## src/rtl/bound_flasher_pkg.sv

```systemverilog
// Shared types and default levels for the bound-flasher LED controller.
// led_bhv_e  : behaviour code sent to the LED counter.
// fsm_state_e: sequencing FSM states, 3-bit encoding.
package bound_flasher_pkg;

    typedef enum logic [1:0] {
        DECREASE = 2'b00,
        INCREASE = 2'b01,
        PASS     = 2'b11
    } led_bhv_e;

    typedef enum logic [2:0] {
        IDLE = 3'd0,
        UP_A = 3'd1,
        DN_A = 3'd2,
        UP_B = 3'd3,
        DN_B = 3'd4,
        UP_C = 3'd5,
        DN_C = 3'd6
    } fsm_state_e;

    localparam int unsigned LED_NUMBER_DEF = 16;
    localparam int unsigned LVL_LO_DEF     = 5;
    localparam int unsigned LVL_MID_DEF    = 10;

endpackage

```

## src/rtl/led_decoder.sv

```systemverilog
// Count-to-thermometer decoder: led[i] = 1 iff i < count. Purely combinational.
// Ports:
//   count : in  CNT_W       number of glowing LEDs
//   led   : out LED_NUMBER  thermometer vector
module led_decoder #(
    parameter int unsigned LED_NUMBER = 16,
    parameter int unsigned CNT_W      = 5
) (
    input  logic [CNT_W-1:0]      count,
    output logic [LED_NUMBER-1:0] led
);

    always_comb begin
        led = '0;
        for (int unsigned i = 0; i < LED_NUMBER; i++) begin
            led[i] = (i < 32'(count));
        end
    end

endmodule

```

## src/rtl/bound_flasher_ctrl.sv

```systemverilog
// Sequencing FSM for the bound-flasher LED counter. Drives the counter's behaviour
// code from the FSM state and the fed-back count, and decodes count into a
// thermometer LED vector.
// Ports:
//   div_clk : in  1               divided clock, shared with the counter
//   rst     : in  1               synchronous active-high reset
//   flick   : in  1               start / kickback request, level-sensitive
//   count   : in  LED_NUMBER_W+1  glowing-LED count from the counter
//   led_bhv : out 2               00 DECREASE, 01 INCREASE, 11 PASS
//   state   : out 3               current FSM state (debug)
//   led     : out LED_NUMBER      thermometer decode of count
// Optional: define FLICK_SYNC_EN to pass flick through a 2-flop synchronizer.
module bound_flasher_ctrl
    import bound_flasher_pkg::*;
#(
    parameter int unsigned LED_NUMBER   = LED_NUMBER_DEF,
    parameter int unsigned LED_NUMBER_W = $clog2(LED_NUMBER),
    parameter int unsigned LVL_LO       = LVL_LO_DEF,
    parameter int unsigned LVL_MID      = LVL_MID_DEF
) (
    input  logic                    div_clk,
    input  logic                    rst,
    input  logic                    flick,
    input  logic [LED_NUMBER_W:0]   count,
    output logic [1:0]              led_bhv,
    output logic [2:0]              state,
    output logic [LED_NUMBER-1:0]   led
);

    localparam logic [LED_NUMBER_W:0] CNT_LO  = (LED_NUMBER_W + 1)'(LVL_LO);
    localparam logic [LED_NUMBER_W:0] CNT_MID = (LED_NUMBER_W + 1)'(LVL_MID);
    localparam logic [LED_NUMBER_W:0] CNT_HI  = (LED_NUMBER_W + 1)'(LED_NUMBER - 1);

    fsm_state_e state_q, state_d;
    led_bhv_e   bhv;
    logic       flick_use;

`ifdef FLICK_SYNC_EN
    logic flick_s1, flick_s2;

    always_ff @(posedge div_clk) begin
        if (rst) begin
            flick_s1 <= 1'b0;
            flick_s2 <= 1'b0;
        end else begin
            flick_s1 <= flick;
            flick_s2 <= flick_s1;
        end
    end

    assign flick_use = flick_s2;
`else
    assign flick_use = flick;
`endif

    always_ff @(posedge div_clk) begin
        if (rst) begin
            state_q <= IDLE;
        end else begin
            state_q <= state_d;
        end
    end

    // Any cycle that takes a transition issues PASS, so the counter holds for
    // exactly one cycle at each turnaround.
    always_comb begin
        state_d = state_q;
        bhv     = PASS;
        case (state_q)
            IDLE: begin
                if (flick_use) state_d = UP_A;
            end
            UP_A: begin
                if (count >= CNT_HI)       state_d = DN_C;
                else if (count == CNT_LO)  state_d = DN_A;
                else                       bhv     = INCREASE;
            end
            DN_A: begin
                if (count == '0) state_d = UP_B;
                else             bhv     = DECREASE;
            end
            UP_B: begin
                if (count >= CNT_HI) begin
                    state_d = DN_C;
                end else if (flick_use && (count == CNT_LO || count == CNT_MID)) begin
                    state_d = DN_A;
                end else if (count == CNT_MID) begin
                    state_d = DN_B;
                end else begin
                    bhv = INCREASE;
                end
            end
            DN_B: begin
                // <= so a count already below the target still turns around.
                if (count <= CNT_LO) state_d = UP_C;
                else                 bhv     = DECREASE;
            end
            UP_C: begin
                if (count > CNT_HI) begin
                    state_d = DN_C;
                end else if (flick_use && (count == CNT_MID || count == CNT_HI)) begin
                    state_d = DN_B;
                end else if (count == CNT_HI) begin
                    state_d = DN_C;
                end else begin
                    bhv = INCREASE;
                end
            end
            DN_C: begin
                if (count == '0) state_d = IDLE;
                else             bhv     = DECREASE;
            end
            default: state_d = IDLE;
        endcase
    end

    assign led_bhv = bhv;
    assign state   = state_q;

    led_decoder #(
        .LED_NUMBER (LED_NUMBER),
        .CNT_W      (LED_NUMBER_W + 1)
    ) u_led_decoder (
        .count (count),
        .led   (led)
    );

endmodule

```

## config.mk

```make
export PLATFORM = asap7
export DESIGN_NAME = bound_flasher_ctrl
export DESIGN_NICKNAME = d
export VERILOG_FILES = /design/src/rtl/bound_flasher_pkg.sv /design/src/rtl/led_decoder.sv /design/src/rtl/bound_flasher_ctrl.sv
export SDC_FILE = /design/constraint.sdc
export NUM_CORES = 1
export LEC_CHECK = 0
export BUFFER_PORTS_ARGS = -buffer_cell BUFx2_ASAP7_75t_R
export CAP_MARGIN = 40
export CORE_MARGIN = 1.2
export CORE_UTILIZATION = 52
export CORNER = BC
export DETAILED_ROUTE_END_ITERATION = 12
export PLACE_DENSITY = 0.91
export SETUP_SLACK_MARGIN = 40.0
export SYNTH_ARGS = -nofsm -noshare
export SYNTH_HDL_FRONTEND = slang
export SYNTH_SLANG_ARGS = --single-unit
```

## constraint.sdc

```tcl
# times in ps, capacitances in fF
create_clock -name div_clk -period 270 [get_ports div_clk]
set_input_delay 40.5 -clock div_clk [delete_from_list [all_inputs] [get_ports div_clk]]
set_output_delay 40.5 -clock div_clk [all_outputs]
set_load 2 [all_outputs]
```

Word level (Yosys, flattened, before mapping)
Index checks and enable logic that the tools add are counted.

Bits in registers: 3.

Order comparisons: 19. Eq/ne operators: 16. Multiplexer cells: 24. Reductions and logical operators: 8.

Operators by type and width (number): $lt 4x5->1 const A (8); $mux 3 (12); $pmux 3 s7 (1); $lt 3x5->1 const A (4); $mux 2 (10); $eq 5x4->1 const B (2); $lt 1x5->1 const A (2); $lt 2x5->1 const A (2); $pmux 2 s5 (1); $eq 3x3->1 const B (3); $ne 2x2->1 const B (4); $ne 4x4->1 const B (2); $reduce_and 7->1 (1); $eq 3x2->1 const B (2); $eq 5x3->1 const B (1); $ge 5x4->1 const B (1); $gt 5x4->1 const B (1); $le 5x3->1 const B (1); $logic_not 5->1 (1); $eq 3x1->1 const B (1); $logic_not 3->1 (1); $ne 3x3->1 const B (1); $logic_and 1x1->1 (2); $logic_or 1x1->1 (2); $reduce_or 2->1 (1).

Depth between registers and ports, before layout
Gate-level depths: netlist (run 1).

Depth in word-level cells: 6. Gate-level depth with buffers: 8. Depth with buffers taken out: 6.

Modules after synthesis
From an unflattened synthesis (run 1), not the netlist that was laid out.

Cell total of the unflattened synthesis: 92. Area, all modules: 9.667 um^2.

Modules (own cells, without submodules): bound_flasher_ctrl (times used 1, cells each 67, area each 7.246 um^2); led_decoder (times used 1, cells each 25, area each 2.420 um^2).

Worst setup path after synthesis (run 1)
OpenSTA, ideal clock, no wires.

Path type: input-to-reg. Start: in count[0]. End: reg state_q[1] (netlist: state[1]). Library setup time: 15.0 ps. Arrival time: 187.6 ps. Required time: 255.0 ps. Slack: 67.4 ps. Stages: 8. Path buffers: 2. Cell sequence: BUFx6f OR5x1 BUFx3 NAND3x1 OA211x2 OA211x2 AND4x1 AO21x2.

Word-level cells in the longest chain between the ends: 6. Elaborated cells on any way between the ends: 24. Classes of those cells: order compare: 3; eq/ne: 9; mux: 6; reduce/logical: 6.

RTL lines: from (decl) (line bound_flasher_ctrl.sv:24) `input logic [LED_NUMBER_W:0] count,`; parallel branches: the longest is 6 deep, another holds $gt 5x4->1; to (signal assigned) (line bound_flasher_ctrl.sv:60) `state_q <= state_d;`; to (decl) (line bound_flasher_ctrl.sv:34) `fsm_state_e state_q, state_d;`.

Parallel ways; which one is timed is not known. A chain may end at the register's enable or synchronous reset.

Worst setup path in the final report (run 1)
Start: in count[2]. End: out led_bhv[1].

Word-level cells in the longest chain between the ends: 6. Elaborated cells on any way between the ends: 22. Classes of those cells: order compare: 3; eq/ne: 3; mux: 11; reduce/logical: 5.

RTL lines: $eq 5x3->1 (tied with other cells) (line bound_flasher_ctrl.sv:75, bound_flasher_ctrl.sv:85); $logic_or 1x1->1 (on tied branches) (line bound_flasher_ctrl.sv:85, bound_flasher_ctrl.sv:101); $logic_and 1x1->1 (on tied branches) (line bound_flasher_ctrl.sv:85, bound_flasher_ctrl.sv:101); $mux 2 (on tied branches) (line bound_flasher_ctrl.sv:85, bound_flasher_ctrl.sv:101); $mux 2 (on tied branches) (line bound_flasher_ctrl.sv:83, bound_flasher_ctrl.sv:99); $pmux 2 s5 * (line bound_flasher_ctrl.sv:69) `case (state_q)`; to (decl) (line bound_flasher_ctrl.sv:25) `output logic [1:0] led_bhv,`.

Mark *: on every way between the ends. The rest lies on a longest branch, timed or not.

==> impl_results.html, run 1 <==
<table>
<tr><th>Metric</th><th>Value</th></tr>
<tr><th colspan="2">Run status</th></tr>
<tr><td>Status</td><td>finished clean</td></tr>
<tr><th colspan="2">Drt</th></tr>
<tr><td>Routed M2 length</td><td>72 µm</td></tr>
<tr><td>Total wire length after detailed routing</td><td>215 µm</td></tr>
<tr><td>Drt first-iter violations</td><td>27</td></tr>
<tr><td>M3 Wirelength</td><td>102 µm</td></tr>
<tr><td>DR pass1 iterations</td><td>2</td></tr>
<tr><td>Vias per Instance</td><td>6.54</td></tr>
<tr><td>Wire length on M4</td><td>24 µm</td></tr>
<tr><td>Highest metal used</td><td>M5</td></tr>
<tr><td>Detail-routed net length per standard cell</td><td>1.51 µm</td></tr>
<tr><td>Number of design rule violations left after detail routing</td><td>0</td></tr>
<tr><td>Post-route ant nets</td><td>0</td></tr>
<tr><td>DR vias</td><td>928</td></tr>
<tr><th colspan="2">Die</th></tr>
<tr><td>Placement Rows</td><td>15</td></tr>
<tr><td>Chip height</td><td>6.62 µm</td></tr>
<tr><td>Number of top-level pins</td><td>29</td></tr>
<tr><td>Area enclosed by the die boundary</td><td>43.8 µm²</td></tr>
<tr><td>Area of the core region</td><td>16.8 µm²</td></tr>
<tr><td>Die outline width</td><td>6.62 µm</td></tr>
<tr><td>Initial cell density of the core</td><td>55.0%</td></tr>
<tr><th colspan="2">Clock network</th></tr>
<tr><td>CTS H-Tree Depth</td><td>1</td></tr>
<tr><td>Buffer type at the clock tree root</td><td>BUFx2_ASAP7_75t_R</td></tr>
<tr><td>Quantity of hold-fixing buffers added after cts</td><td>0</td></tr>
<tr><td>Number of buffers created by CTS</td><td>3</td></tr>
<tr><td>TritonCTS clock tree</td><td>built</td></tr>
<tr><td>Count of cells resized by post-cts repair</td><td>0</td></tr>
<tr><td>Buffers inserted during post-CTS setup optimization</td><td>0</td></tr>
<tr><td>Number of sinks driven by the clock tree</td><td>3</td></tr>
<tr><td>Maximum buffer depth of the clock tree</td><td>2</td></tr>
<tr><td>Skew-Pair Late Insertion Delay</td><td>25 ps</td></tr>
<tr><td>Clock transition at the registers of the reported paths</td><td>7 ps</td></tr>
<tr><th colspan="2">Yosys</th></tr>
<tr><td>Share of synthesized area occupied by flip-flops and latches</td><td>9.45%</td></tr>
<tr><td>Synthesized Nets</td><td>98</td></tr>
<tr><td>Area share of the leading cell type in the synthesized netlist</td><td>15.1%</td></tr>
<tr><td>Instance count of the mapped netlist</td><td>90</td></tr>
<tr><td>Synth top cells by count</td><td>AO21x1_ASAP7_75t_R (16), AND3x1_ASAP7_75t_R (7), INVx1_ASAP7_75t_R (6)</td></tr>
<tr><td>Cell types with the largest area share after synthesis</td><td>AO21x1_ASAP7_75t_R (15%), DFFHQNx1_ASAP7_75t_R (9.4%), AND3x1_ASAP7_75t_R (6.6%)</td></tr>
<tr><td>Async set-reset flop share out of synthesis</td><td>0%</td></tr>
<tr><td>Mean instance size in the synthesized netlist</td><td>0.103 µm²</td></tr>
<tr><td>Commonest register cell after synthesis</td><td>DFFHQNx1_ASAP7_75t_R</td></tr>
<tr><td>Register bit total from synthesis</td><td>3</td></tr>
<tr><td>Top cell type by total area after synthesis</td><td>AO21x1_ASAP7_75t_R</td></tr>
<tr><td>Number of distinct library cells after synthesis</td><td>31</td></tr>
<tr><td>Most common cell in the synthesized netlist</td><td>AO21x1_ASAP7_75t_R</td></tr>
<tr><td>Number of warnings printed during yosys synthesis</td><td>1</td></tr>
<tr><td>Syn Std Cell Area</td><td>9.26 µm²</td></tr>
<tr><th colspan="2">Power</th></tr>
<tr><td>Sequential fraction of design power</td><td>21.8%</td></tr>
<tr><td>Power share of the clock group</td><td>11.6%</td></tr>
<tr><td>Internal Pwr Total</td><td>133 µW</td></tr>
<tr><td>Switching share of power</td><td>45.4%</td></tr>
<tr><td>Worst vdd rail ir drop</td><td>0.00800 V</td></tr>
<tr><td>Switching power of the nets</td><td>111 µW</td></tr>
<tr><td>Power per unit of standard cell area</td><td>21,300 nW/µm²</td></tr>
<tr><td>Part of the power in combinational logic</td><td>66.6%</td></tr>
<tr><td>P_leak</td><td>0.00745 µW</td></tr>
<tr><th colspan="2">Global route</th></tr>
<tr><td>Global router's overall resource usage</td><td>6.08%</td></tr>
<tr><td>Via count of the first global-routing pass</td><td>857</td></tr>
<tr><td>Maximum number of pins on one net before global-route repair</td><td>17</td></tr>
<tr><td>Total congestion overflow after global routing</td><td>0</td></tr>
<tr><td>Global-route wire length before repair</td><td>358 µm</td></tr>
<tr><th colspan="2">STA</th></tr>
<tr><td>Worst setup skew after layout</td><td>0.928 ps</td></tr>
<tr><td>Setup_tns</td><td>0 ps</td></tr>
<tr><td>Worst max-slew margin expressed relative to the limit</td><td>77.5%</td></tr>
<tr><td>Max Slew Vio Count</td><td>0</td></tr>
<tr><td>Min Hold Slack</td><td>37.9 ps</td></tr>
<tr><td>Shortest clock period the worst path allows after layout</td><td>224 ps</td></tr>
<tr><td>Period utilisation layout</td><td>83.0%</td></tr>
<tr><td>Max Clock Freq</td><td>4460 MHz</td></tr>
<tr><td>Total setup violations reported at the end of the flow</td><td>0</td></tr>
<tr><td>Actual transition at the worst max-transition pin</td><td>72.0 ps</td></tr>
<tr><td>Unrepaired setup endpoints after global routing</td><td>false</td></tr>
<tr><td>Hold violation count in the final report</td><td>0</td></tr>
<tr><th colspan="2">Placed design</th></tr>
<tr><td>GPL Wtd Cong</td><td>0.489</td></tr>
<tr><td>Placed insts</td><td>138</td></tr>
<tr><td>Count of input and output buffers</td><td>28</td></tr>
<tr><td>Estimated wirelength of the detail-placed design</td><td>168 µm</td></tr>
<tr><th colspan="2">Finish</th></tr>
<tr><td>Number of antenna repair diodes</td><td>0</td></tr>
<tr><td>Largest register FFs</td><td>3</td></tr>
<tr><td>Synthesis-to-finish area growth</td><td>23.8%</td></tr>
<tr><td>Share of cells above drive strength 1</td><td>51.8%</td></tr>
<tr><td>Post-layout instance count excluding filler cells</td><td>142</td></tr>
<tr><td>Final core utilization</td><td>68.1%</td></tr>
<tr><td>Number of nets in the layout</td><td>121</td></tr>
<tr><th colspan="2">Setup path</th></tr>
<tr><td>Sort of element at the start of the critical path</td><td>input port</td></tr>
<tr><td>CP Class</td><td>input port to output port</td></tr>
<tr><td>Crit. Startpoint</td><td>count[2]</td></tr>
<tr><td>Reg2Reg Launch Point</td><td>state[0]</td></tr>
<tr><td>Largest driver fanout on the critical path</td><td>12</td></tr>
<tr><td>Required time at the endpoint of the critical path</td><td>230 ps</td></tr>
<tr><td>Data arrival time of the worst path</td><td>184 ps</td></tr>
<tr><td>Setup crit end kind</td><td>output port</td></tr>
<tr><th colspan="2">Hold path</th></tr>
<tr><td>HP Class</td><td>input port to register</td></tr>
<tr><td>Hold path startpoint</td><td>rst</td></tr>
<tr><th colspan="2">Flow run</th></tr>
<tr><td>Max-cap violations</td><td>0</td></tr>
</table>
-- routing by layer --
layer | global-route usage, % | vias up
M7 | 0 | -
M6 | 0 | 0
M5 | 3.23 | 0
M4 | 2.06 | 19
M3 | 11.6 | 71
M2 | 12.8 | 474
M1 | - | 364
-- critical path: stages --
cell	delay, ps
BUFx2_ASAP7_75t_R	21
AND2x2_ASAP7_75t_R	26
AO21x1_ASAP7_75t_R	21
AO21x1_ASAP7_75t_R	16
AND3x1_ASAP7_75t_R	12
AO21x1_ASAP7_75t_R	15
AO21x1_ASAP7_75t_R	14
BUFx2_ASAP7_75t_R	15
-- final cells by class --
type,count,area (µm²)
Fill cell,108,5.38
Tap cell,30,0.875
Inverter,8,0.379
Clock buffer,4,0.292
Timing Repair Buffer,28,2.04
Sequential cell,3,0.875
Multi-Input combinational cell,69,7.00
-- power groups by stage --
stage | registers (µW) | logic (µW) | clock network [µW]
6_report | 53.0 | 162 | 28.3
5_1_grt | 53.9 | 170 | 29.7
4_1_cts | 53.0 | 162 | 28.3
3_5_place_dp | 53.5 | 161 | 0
3_3_place_gp | 53.2 | 159 | 0
2_1_floorplan | 34.6 | 160 | 0
-- path summary, 6_finish.rpt --
check / end / slack, ps / cells past startpoint
worst max register to register: state[0] / 65 / 6
worst min register to register: state[2] / 60 / 2
worst max-delay path: led_bhv[1] / 46 / 8
worst min-delay path: state[2] / 38 / 3
-- cells in the final DEF (no fill, tap or decap), drive strengths merged, types with 2 or more instances in the layout --
cell type  instances
OA211              2
NOR2               4
DFFHQN             3
AND3               7
NAND2              4
OAI21              3
AO21              18
OR2                6
OA21               4
BUF               32
AND4               3
AO221              2
OR3                2
OR4                4
AND2               4
INV                8
-- stage by stage --
stage	worst slack, ps	total power, µW	area [µm²]
after global placement	49.4	213	11.2
after global routing	41.2	254	11.5
after CTS	47.2	243	11.5
final	45.8	244	11.5
after floorplan	67.4	195	9.26
after detailed placement	47.2	215	11.2
-- cells by family after synthesis --
| kind of cell | share of synthesized area [%] |
|---|---|
| DFF | 9.45 |
| AOI/OAI and AO/OA | 38.6 |
| and+or+nand+nor | 37.0 |
| buffers and inverters | 15.0 |
Power figures use the tool's default switching activity.
==> run 2: changes to the inputs <==
- CORE_UTILIZATION: 52 -> 49
- PLACE_DENSITY: 0.91 -> 0.87
- clock period: 270 -> 210 ps (I/O delays scaled with it)
==> impl_results.html, run 2 (synthesis results as in run 1) <==
<table>
<tr><th>Metric</th><th>Value</th></tr>
<tr><th colspan="2">Setup path</th></tr>
<tr><td>Kind of cell adding the most delay to the critical path</td><td>compound AO/OA/AOI/OAI gates (unchanged)</td></tr>
<tr><td>Sort of element at the start of the critical path</td><td>register (was input port)</td></tr>
<tr><td>Worst path buffer plus inverter count</td><td>1 (was 2)</td></tr>
<tr><td>Critical-path top delay cell</td><td>DFFHQNx2_ASAP7_75t_R (was AND2x2_ASAP7_75t_R)</td></tr>
<tr><td>CP Class</td><td>register to register (was input port to output port)</td></tr>
<tr><td>Critical Path, Cell by Cell</td><td>BUFx3 -&gt; NAND2x2 -&gt; AO221x2 -&gt; OA211x2 -&gt; OA211x2 -&gt; OR3x1 -&gt; OAI21x1 (was BUFx2 -&gt; AND2x2 -&gt; AO21x1 -&gt; AO21x1 -&gt; AND3x1 -&gt; AO21x1 -&gt; AO21x1 -&gt; BUFx2)</td></tr>
<tr><td>Required time at the endpoint of the critical path</td><td>224 ps (was 230 ps)</td></tr>
<tr><td>Largest driver fanout on the critical path</td><td>4 (was 12)</td></tr>
<tr><td>Reg2Reg Launch Point</td><td>state[1] (was state[0])</td></tr>
<tr><td>Data arrival time of the worst path</td><td>212 ps (was 184 ps)</td></tr>
<tr><td>Cell seen most often among critical-path stages</td><td>OA211x2_ASAP7_75t_R (was AO21x1_ASAP7_75t_R)</td></tr>
<tr><td>Number of cell instances on the worst register-to-register path</td><td>7 (was 6)</td></tr>
<tr><td>Maximum single-stage delay on the critical path</td><td>47 ps (was 26 ps)</td></tr>
<tr><td>Worst reg2reg endpoint</td><td>state[2] (was state[0])</td></tr>
<tr><td>Reg-to-reg setup timing slack</td><td>12 ps (was 65 ps)</td></tr>
<tr><td>Setup crit end kind</td><td>register (was output port)</td></tr>
<tr><th colspan="2">Die</th></tr>
<tr><td>Area of the core region</td><td>17.3 µm² (was 16.8 µm²)</td></tr>
<tr><td>Area enclosed by the die boundary</td><td>45.5 µm² (was 43.8 µm²)</td></tr>
<tr><td>Chip height</td><td>6.75 µm (was 6.62 µm)</td></tr>
<tr><td>Initial cell density of the core</td><td>53.6% (was 55.0%)</td></tr>
<tr><td>Placement Rows</td><td>15 (unchanged)</td></tr>
<tr><td>Number of top-level pins</td><td>29 (unchanged)</td></tr>
<tr><td>Die outline width</td><td>6.75 µm (was 6.62 µm)</td></tr>
<tr><th colspan="2">Finish</th></tr>
<tr><td>Largest register FFs</td><td>3 (unchanged)</td></tr>
<tr><td>Commonest cells after routing, fill and taps aside</td><td>BUFx2_ASAP7_75t_R (28), AO21x1_ASAP7_75t_R (16), BUFx3_ASAP7_75t_R (13) (was BUFx2_ASAP7_75t_R (32), AO21x1_ASAP7_75t_R (16), AND3x1_ASAP7_75t_R (7))</td></tr>
<tr><td>Fillcell total</td><td>83 (was 108)</td></tr>
<tr><td>Synthesis-to-finish area growth</td><td>41.4% (was 23.8%)</td></tr>
<tr><td>Most frequent standard cell in the layout excluding fill and tap cells</td><td>BUFx2_ASAP7_75t_R (unchanged)</td></tr>
<tr><td>Number of antenna repair diodes</td><td>0 (unchanged)</td></tr>
<tr><td>Final core utilization</td><td>75.8% (was 68.1%)</td></tr>
<tr><td>Share of cells above drive strength 1</td><td>61.6% (was 51.8%)</td></tr>
<tr><td>Number of nets in the layout</td><td>134 (was 121)</td></tr>
<tr><th colspan="2">Drt</th></tr>
<tr><td>Routed M2 length</td><td>76 µm (was 72 µm)</td></tr>
<tr><td>Total wire length after detailed routing</td><td>233 µm (was 215 µm)</td></tr>
<tr><td>Detail-routed net length per standard cell</td><td>1.50 µm (was 1.51 µm)</td></tr>
<tr><td>DR vias</td><td>974 (was 928)</td></tr>
<tr><td>Highest metal used</td><td>M5 (unchanged)</td></tr>
<tr><td>Drt first-iter violations</td><td>23 (was 27)</td></tr>
<tr><td>Number of design rule violations left after detail routing</td><td>0 (unchanged)</td></tr>
<tr><td>Post-route ant nets</td><td>0 (unchanged)</td></tr>
<tr><td>M3 Wirelength</td><td>116 µm (was 102 µm)</td></tr>
<tr><td>Wire length on M4</td><td>28 µm (was 24 µm)</td></tr>
<tr><td>Vias per Instance</td><td>6.28 (was 6.54)</td></tr>
<tr><td>DR pass1 iterations</td><td>3 (was 2)</td></tr>
<tr><th colspan="2">Clock network</th></tr>
<tr><td>Number of buffers created by CTS</td><td>3 (unchanged)</td></tr>
<tr><td>CTS H-Tree Depth</td><td>1 (unchanged)</td></tr>
<tr><td>Skew-Pair Late Insertion Delay</td><td>26 ps (was 25 ps)</td></tr>
<tr><td>Maximum buffer depth of the clock tree</td><td>2 (unchanged)</td></tr>
<tr><td>Clock transition at the registers of the reported paths</td><td>8 ps (was 7 ps)</td></tr>
<tr><td>Number of sinks driven by the clock tree</td><td>3 (unchanged)</td></tr>
<tr><td>TritonCTS clock tree</td><td>built (unchanged)</td></tr>
<tr><td>Buffer type at the clock tree root</td><td>BUFx2_ASAP7_75t_R (unchanged)</td></tr>
<tr><th colspan="2">Global route</th></tr>
<tr><td>Via count of the first global-routing pass</td><td>902 (was 857)</td></tr>
<tr><td>Maximum number of pins on one net before global-route repair</td><td>11 (was 17)</td></tr>
<tr><td>Total congestion overflow after global routing</td><td>0 (unchanged)</td></tr>
<tr><td>Global router's overall resource usage</td><td>6.57% (was 6.08%)</td></tr>
<tr><td>Global-route wire length before repair</td><td>384 µm (was 358 µm)</td></tr>
<tr><th colspan="2">STA</th></tr>
<tr><td>Max Slew Vio Count</td><td>0 (unchanged)</td></tr>
<tr><td>Worst max-slew margin expressed relative to the limit</td><td>87.6% (was 77.5%)</td></tr>
<tr><td>Shortest clock period the worst path allows after layout</td><td>198 ps</td></tr>
<tr><td>Worst setup skew after layout</td><td>1.58 ps (was 0.928 ps)</td></tr>
<tr><td>Total setup violations reported at the end of the flow</td><td>0 (unchanged)</td></tr>
<tr><td>Max Clock Freq</td><td>5040 MHz</td></tr>
<tr><td>Actual transition at the worst max-transition pin</td><td>39.8 ps (was 72.0 ps)</td></tr>
<tr><td>Hold violation count in the final report</td><td>0 (unchanged)</td></tr>
<tr><td>Setup_tns</td><td>0 ps (unchanged)</td></tr>
<tr><td>Min Hold Slack</td><td>32.2 ps (was 37.9 ps)</td></tr>
<tr><td>Period utilisation layout</td><td>94.5%</td></tr>
<tr><td>Unrepaired setup endpoints after global routing</td><td>true (was false)</td></tr>
<tr><th colspan="2">Power</th></tr>
<tr><td>Switching share of power</td><td>42.5% (was 45.4%)</td></tr>
<tr><td>Power per unit of standard cell area</td><td>28,800 nW/µm² (was 21,300 nW/µm²)</td></tr>
<tr><td>Power share of the clock group</td><td>9.7% (was 11.6%)</td></tr>
<tr><td>Switching power of the nets</td><td>160 µW (was 111 µW)</td></tr>
<tr><td>Part of the power in combinational logic</td><td>74.0% (was 66.6%)</td></tr>
<tr><td>Worst vdd rail ir drop</td><td>0.0111 V (was 0.00800 V)</td></tr>
<tr><td>P_leak</td><td>0.00939 µW (was 0.00745 µW)</td></tr>
<tr><td>Internal Pwr Total</td><td>217 µW (was 133 µW)</td></tr>
<tr><td>Sequential fraction of design power</td><td>16.3% (was 21.8%)</td></tr>
<tr><td>Post-layout power</td><td>377 µW (was 244 µW)</td></tr>
<tr><th colspan="2">Hold path</th></tr>
<tr><td>HP Class</td><td>input port to register (unchanged)</td></tr>
<tr><td>Hold path cells</td><td>3 (unchanged)</td></tr>
<tr><td>Worst min-delay path endpoint</td><td>state[2] (unchanged)</td></tr>
<tr><td>Hold path startpoint</td><td>rst (unchanged)</td></tr>
<tr><th colspan="2">Placed design</th></tr>
<tr><td>Count of input and output buffers</td><td>28 (unchanged)</td></tr>
<tr><td>GPL Wtd Cong</td><td>0.529 (was 0.489)</td></tr>
<tr><td>Estimated wirelength of the detail-placed design</td><td>193 µm (was 168 µm)</td></tr>
<tr><th colspan="2">Run status</th></tr>
<tr><td>Status</td><td>finished clean (unchanged)</td></tr>
<tr><th colspan="2">Flow run</th></tr>
<tr><td>Max-cap violations</td><td>0 (unchanged)</td></tr>
</table>
## run 2: changes by cell type in the layout (fill, tap and decap cells not counted), moves of 2 or more
| cell | previous run | this run |
|---|---|---|
| BUFx4f_ASAP7_75t_R | 0 | 2 |
| INVx3_ASAP7_75t_R | 0 | 2 |
| DFFHQNx2_ASAP7_75t_R | 0 | 3 |
| BUFx3_ASAP7_75t_R | 0 | 13 |
| BUFx6f_ASAP7_75t_R | 0 | 2 |
| DFFHQNx1_ASAP7_75t_R | 3 | 0 |
| BUFx2_ASAP7_75t_R | 32 | 28 |
## run 2: final cells by class
class / count / area, µm² / area share (%)
multi-input cells: 69 / 7.17 / 54.8
repair buffers: 41 / 3.41 / 26.1
flip-flops and latches: 3 / 0.919 / 7.02
well taps: 30 / 0.875 / 6.68
inverters: 8 / 0.423 / 3.23
clock buffers: 4 / 0.292 / 2.23
## run 2: worst reg2reg max path: cells and delay by family, from the launching register on
kind	cells	stage delay (ps)
AND/OR/NAND/NOR	2	32
AO/OA/AOI/OAI	4	89
buffers and inverters	1	19
flip-flops	1	47
## run 2: layer usage
| metal | track usage (%) | vias to the layer above |
|---|---|---|
| M1 | - | 390 |
| M2 | 13.7 | 496 |
| M3 | 14.1 | 71 |
| M4 | 1.63 | 17 |
| M5 | 2.27 | 0 |
| M6 | 0 | 0 |
| M7 | 0 | - |
## run 2: how the worst max path moves through the flow
stage / cells after the start / slack (ps) / startpoint / endpoint
2_1_floorplan: 8 / 21 / count[0] / state[1]
3_3_place_gp: 7 / 10 / count[4] / state[1]
3_5_place_dp: 7 / 6 / count[4] / state[1]
4_1_cts: 6 / 14 / state[1] / led_bhv[1]
5_1_grt: 6 / 7 / state[1] / led_bhv[1]
6_report: 7 / 12 / state[1] / state[2]
## run 2: timing repair
action | in CTS | in global routing
setup endpoints to repair | 5 | 7
pin swaps | 1 | 0
resized for setup | 9 | 7
hold buffers | 0 | 0
setup buffers | 4 | 1
## run 2: power by group through the flow
stage               sequential [µW]  clock (µW)  combinational [µW]
detailed placement             64.4           0                 241
CTS                            60.9        36.4                 271
floorplan                      46.9           0                 218
global route                   62.3        38.1                 290
finish                         61.4        36.5                 279
global placement               63.9           0                 238
## run 2: through the flow
step	worst slack (ps)	instances	instance area, µm²
floorplan	20.9	90	9.59
global placement	9.64	146	12.0
detailed placement	6.48	146	12.0
CTS	13.7	154	12.8
global route	7.03	155	13.1
finish	11.5	155	13.1
==> run 3: changes to the inputs <==
- RECOVER_POWER: not set -> 50
==> impl_results.html, run 3 (synthesis results as in run 1) <==
<table>
<tr><th>Metric</th><th>Value</th></tr>
<tr><th colspan="2">Run status</th></tr>
<tr><td>Status</td><td>finished clean (unchanged)</td></tr>
<tr><th colspan="2">Clock network</th></tr>
<tr><td>CTS H-Tree Depth</td><td>1 (unchanged)</td></tr>
<tr><td>Number of sinks driven by the clock tree</td><td>3 (unchanged)</td></tr>
<tr><td>Number of buffers created by CTS</td><td>3 (unchanged)</td></tr>
<tr><td>Maximum buffer depth of the clock tree</td><td>2 (unchanged)</td></tr>
<tr><td>TritonCTS clock tree</td><td>built (unchanged)</td></tr>
<tr><td>Clock transition at the registers of the reported paths</td><td>8 ps (about the same)</td></tr>
<tr><td>Buffer type at the clock tree root</td><td>BUFx2_ASAP7_75t_R (unchanged)</td></tr>
<tr><td>Skew-Pair Late Insertion Delay</td><td>26 ps (about the same)</td></tr>
<tr><th colspan="2">Placed design</th></tr>
<tr><td>Estimated wirelength of the detail-placed design</td><td>193 µm (unchanged)</td></tr>
<tr><td>GPL Wtd Cong</td><td>0.529 (unchanged)</td></tr>
<tr><td>Placed insts</td><td>146 (unchanged)</td></tr>
<tr><td>Placed instance area</td><td>12.0 µm² (unchanged)</td></tr>
<tr><td>Worst-case setup slack after placement</td><td>6.48 ps (unchanged)</td></tr>
<tr><td>Count of input and output buffers</td><td>28 (unchanged)</td></tr>
<tr><th colspan="2">Drt</th></tr>
<tr><td>Total wire length after detailed routing</td><td>234 µm (was 233 µm)</td></tr>
<tr><td>DR vias</td><td>991 (was 974)</td></tr>
<tr><td>Vias per Instance</td><td>6.39 (was 6.28)</td></tr>
<tr><td>Detail-routed net length per standard cell</td><td>1.51 µm (was 1.50 µm)</td></tr>
<tr><td>Post-route ant nets</td><td>0 (unchanged)</td></tr>
<tr><td>Number of design rule violations left after detail routing</td><td>0 (unchanged)</td></tr>
<tr><td>Drt first-iter violations</td><td>27 (was 23)</td></tr>
<tr><td>DR pass1 iterations</td><td>2 (was 3)</td></tr>
<tr><th colspan="2">Global route</th></tr>
<tr><td>Via count of the first global-routing pass</td><td>902 (unchanged)</td></tr>
<tr><td>Maximum number of pins on one net before global-route repair</td><td>11 (unchanged)</td></tr>
<tr><td>Total congestion overflow after global routing</td><td>0 (unchanged)</td></tr>
<tr><td>Global-route wire length before repair</td><td>384 µm (unchanged)</td></tr>
<tr><td>Global router's overall resource usage</td><td>6.57% (unchanged)</td></tr>
<tr><th colspan="2">Power</th></tr>
<tr><td>Worst vdd rail ir drop</td><td>0.0111 V (about the same)</td></tr>
<tr><td>Power per unit of standard cell area</td><td>28,800 nW/µm² (about the same)</td></tr>
<tr><td>P_leak</td><td>0.00913 µW (was 0.00939 µW)</td></tr>
<tr><th colspan="2">Setup path</th></tr>
<tr><td>Data arrival time of the worst path</td><td>214 ps (was 212 ps)</td></tr>
<tr><td>Required time at the endpoint of the critical path</td><td>224 ps (about the same)</td></tr>
<tr><td>Critical-path top delay cell</td><td>DFFHQNx1_ASAP7_75t_R (was DFFHQNx2_ASAP7_75t_R)</td></tr>
<tr><td>Largest driver fanout on the critical path</td><td>4 (unchanged)</td></tr>
<tr><td>Worst path buffer plus inverter count</td><td>1 (unchanged)</td></tr>
<tr><td>Maximum single-stage delay on the critical path</td><td>48 ps (was 47 ps)</td></tr>
<tr><td>Cell seen most often among critical-path stages</td><td>OA211x2_ASAP7_75t_R (unchanged)</td></tr>
<tr><td>Setup crit end kind</td><td>register (unchanged)</td></tr>
<tr><td>Critical Path, Cell by Cell</td><td>BUFx3 -&gt; NAND2x2 -&gt; AO221x2 -&gt; OA211x2 -&gt; OA211x2 -&gt; OR3x1 -&gt; OAI21x1 (unchanged)</td></tr>
<tr><td>Sort of element at the start of the critical path</td><td>register (unchanged)</td></tr>
<tr><td>Kind of cell adding the most delay to the critical path</td><td>compound AO/OA/AOI/OAI gates (unchanged)</td></tr>
<tr><td>CP Class</td><td>register to register (unchanged)</td></tr>
<tr><th colspan="2">Finish</th></tr>
<tr><td>Synthesis-to-finish area growth</td><td>39.5% (was 41.4%)</td></tr>
<tr><td>Most frequent standard cell in the layout excluding fill and tap cells</td><td>BUFx2_ASAP7_75t_R (unchanged)</td></tr>
<tr><td>Number of nets in the layout</td><td>134 (unchanged)</td></tr>
<tr><td>Commonest cells after routing, fill and taps aside</td><td>BUFx2_ASAP7_75t_R (33), AO21x1_ASAP7_75t_R (16), BUFx3_ASAP7_75t_R (10) (was BUFx2_ASAP7_75t_R (28), AO21x1_ASAP7_75t_R (16), BUFx3_ASAP7_75t_R (13))</td></tr>
<tr><td>Post-layout instance count excluding filler cells</td><td>155 (unchanged)</td></tr>
<tr><td>Cell area after layout</td><td>12.9 µm² (was 13.1 µm²)</td></tr>
<tr><td>Share of cells above drive strength 1</td><td>60.8% (was 61.6%)</td></tr>
<tr><td>Number of antenna repair diodes</td><td>0 (unchanged)</td></tr>
<tr><td>Largest register FFs</td><td>3 (unchanged)</td></tr>
<tr><td>Fillcell total</td><td>89 (was 83)</td></tr>
<tr><th colspan="2">STA</th></tr>
<tr><td>Shortest clock period the worst path allows after layout</td><td>201 ps (was 198 ps)</td></tr>
<tr><td>Worst max-slew margin expressed relative to the limit</td><td>87.8% (was 87.6%)</td></tr>
<tr><td>Hold violation count in the final report</td><td>0 (unchanged)</td></tr>
<tr><td>Actual transition at the worst max-transition pin</td><td>39.0 ps (was 39.8 ps)</td></tr>
<tr><td>Setup_tns</td><td>0 ps (unchanged)</td></tr>
<tr><td>Min Hold Slack</td><td>32.0 ps (was 32.2 ps)</td></tr>
<tr><td>Worst setup skew after layout</td><td>1.62 ps (was 1.58 ps)</td></tr>
<tr><td>Total setup violations reported at the end of the flow</td><td>0 (unchanged)</td></tr>
<tr><td>Unrepaired setup endpoints after global routing</td><td>true (unchanged)</td></tr>
<tr><td>Worst-case setup margin in the final layout</td><td>9.41 ps (was 11.5 ps)</td></tr>
<tr><td>Max Clock Freq</td><td>4990 MHz (was 5040 MHz)</td></tr>
<tr><td>Period utilisation layout</td><td>95.5% (was 94.5%)</td></tr>
<tr><td>Max Slew Vio Count</td><td>0 (unchanged)</td></tr>
<tr><th colspan="2">Die</th></tr>
<tr><td>Die outline width</td><td>6.75 µm (unchanged)</td></tr>
<tr><td>Area enclosed by the die boundary</td><td>45.5 µm² (unchanged)</td></tr>
<tr><td>Area of the core region</td><td>17.3 µm² (unchanged)</td></tr>
<tr><td>Chip height</td><td>6.75 µm (unchanged)</td></tr>
<tr><td>Placement Rows</td><td>15 (unchanged)</td></tr>
<tr><td>Number of top-level pins</td><td>29 (unchanged)</td></tr>
<tr><td>Initial cell density of the core</td><td>53.6% (unchanged)</td></tr>
<tr><th colspan="2">Flow run</th></tr>
<tr><td>Max-cap violations</td><td>0 (unchanged)</td></tr>
<tr><th colspan="2">Hold path</th></tr>
<tr><td>HP Class</td><td>input port to register (unchanged)</td></tr>
</table>
-- run 3: cell count changes in the layout (fill, tap and decap cells not counted) --
| cell | delta |
|---|---|
| BUFx2_ASAP7_75t_R | +5 |
| BUFx3_ASAP7_75t_R | -3 |
| BUFx4f_ASAP7_75t_R | -1 |
| BUFx6f_ASAP7_75t_R | -1 |
| DFFHQNx1_ASAP7_75t_R | +1 |
| DFFHQNx2_ASAP7_75t_R | -1 |
-- run 3: where the power goes --
part | internal, µW | leakage (µW) | switching [µW]
combinational | 146 | 0.00839 | 129
sequential | 42.1 | 0.000570 | 18.0
clock | 24.8 | 0.000174 | 11.8
-- run 3: layer usage --
layer / up-vias / track usage [%] / wire, µm
M1: 390 / - / -
M2: 499 / 13.7 / 76
M3: 85 / 14.1 / 116
M4: 17 / 1.63 / 29
M5: 0 / 2.27 / 12
M6: 0 / 0 / 0
M7: - / 0 / 0
-- run 3: final cells by class --
type	instances	area [µm²]	share of cell area, %
clock buffers	4	0.292	2.26
inverters	8	0.423	3.27
multi-input cells	69	7.17	55.5
repair buffers	41	3.25	25.2
flip-flops and latches	3	0.904	7.00
well taps	30	0.875	6.77
-- run 3: path summary, 6_finish.rpt --
path                               start  slack, ps  cells after the start  endpoint
worst max-delay path            state[1]          9                      7  state[2]
worst min register to register  state[2]         69                      3  state[2]
worst max register to register  state[1]          9                      7  state[2]
worst min-delay path                 rst         32                      3  state[2]
-- run 3: tightest hold or removal path: cells and delay by family --
family	cells	cell delay [ps]
AO/OA/AOI/OAI	1	5
AND/OR/NAND/NOR	1	14
buffers and inverters	1	14
-- run 3: repair_timing --
item	4_1_cts	5_1_grt
setup endpoints to repair	5	7
setup buffers	4	1
resized for setup	9	7
pin swaps	1	0
hold buffers	0	0
-- run 3: per-stage QoR --
step           utilization (%)  total power (µW)
2_1_floorplan                -               265
3_3_place_gp              69.2               302
3_5_place_dp              69.2               306
4_1_cts                   74.3               368
5_1_grt                   74.8               386
6_report                  74.8               372
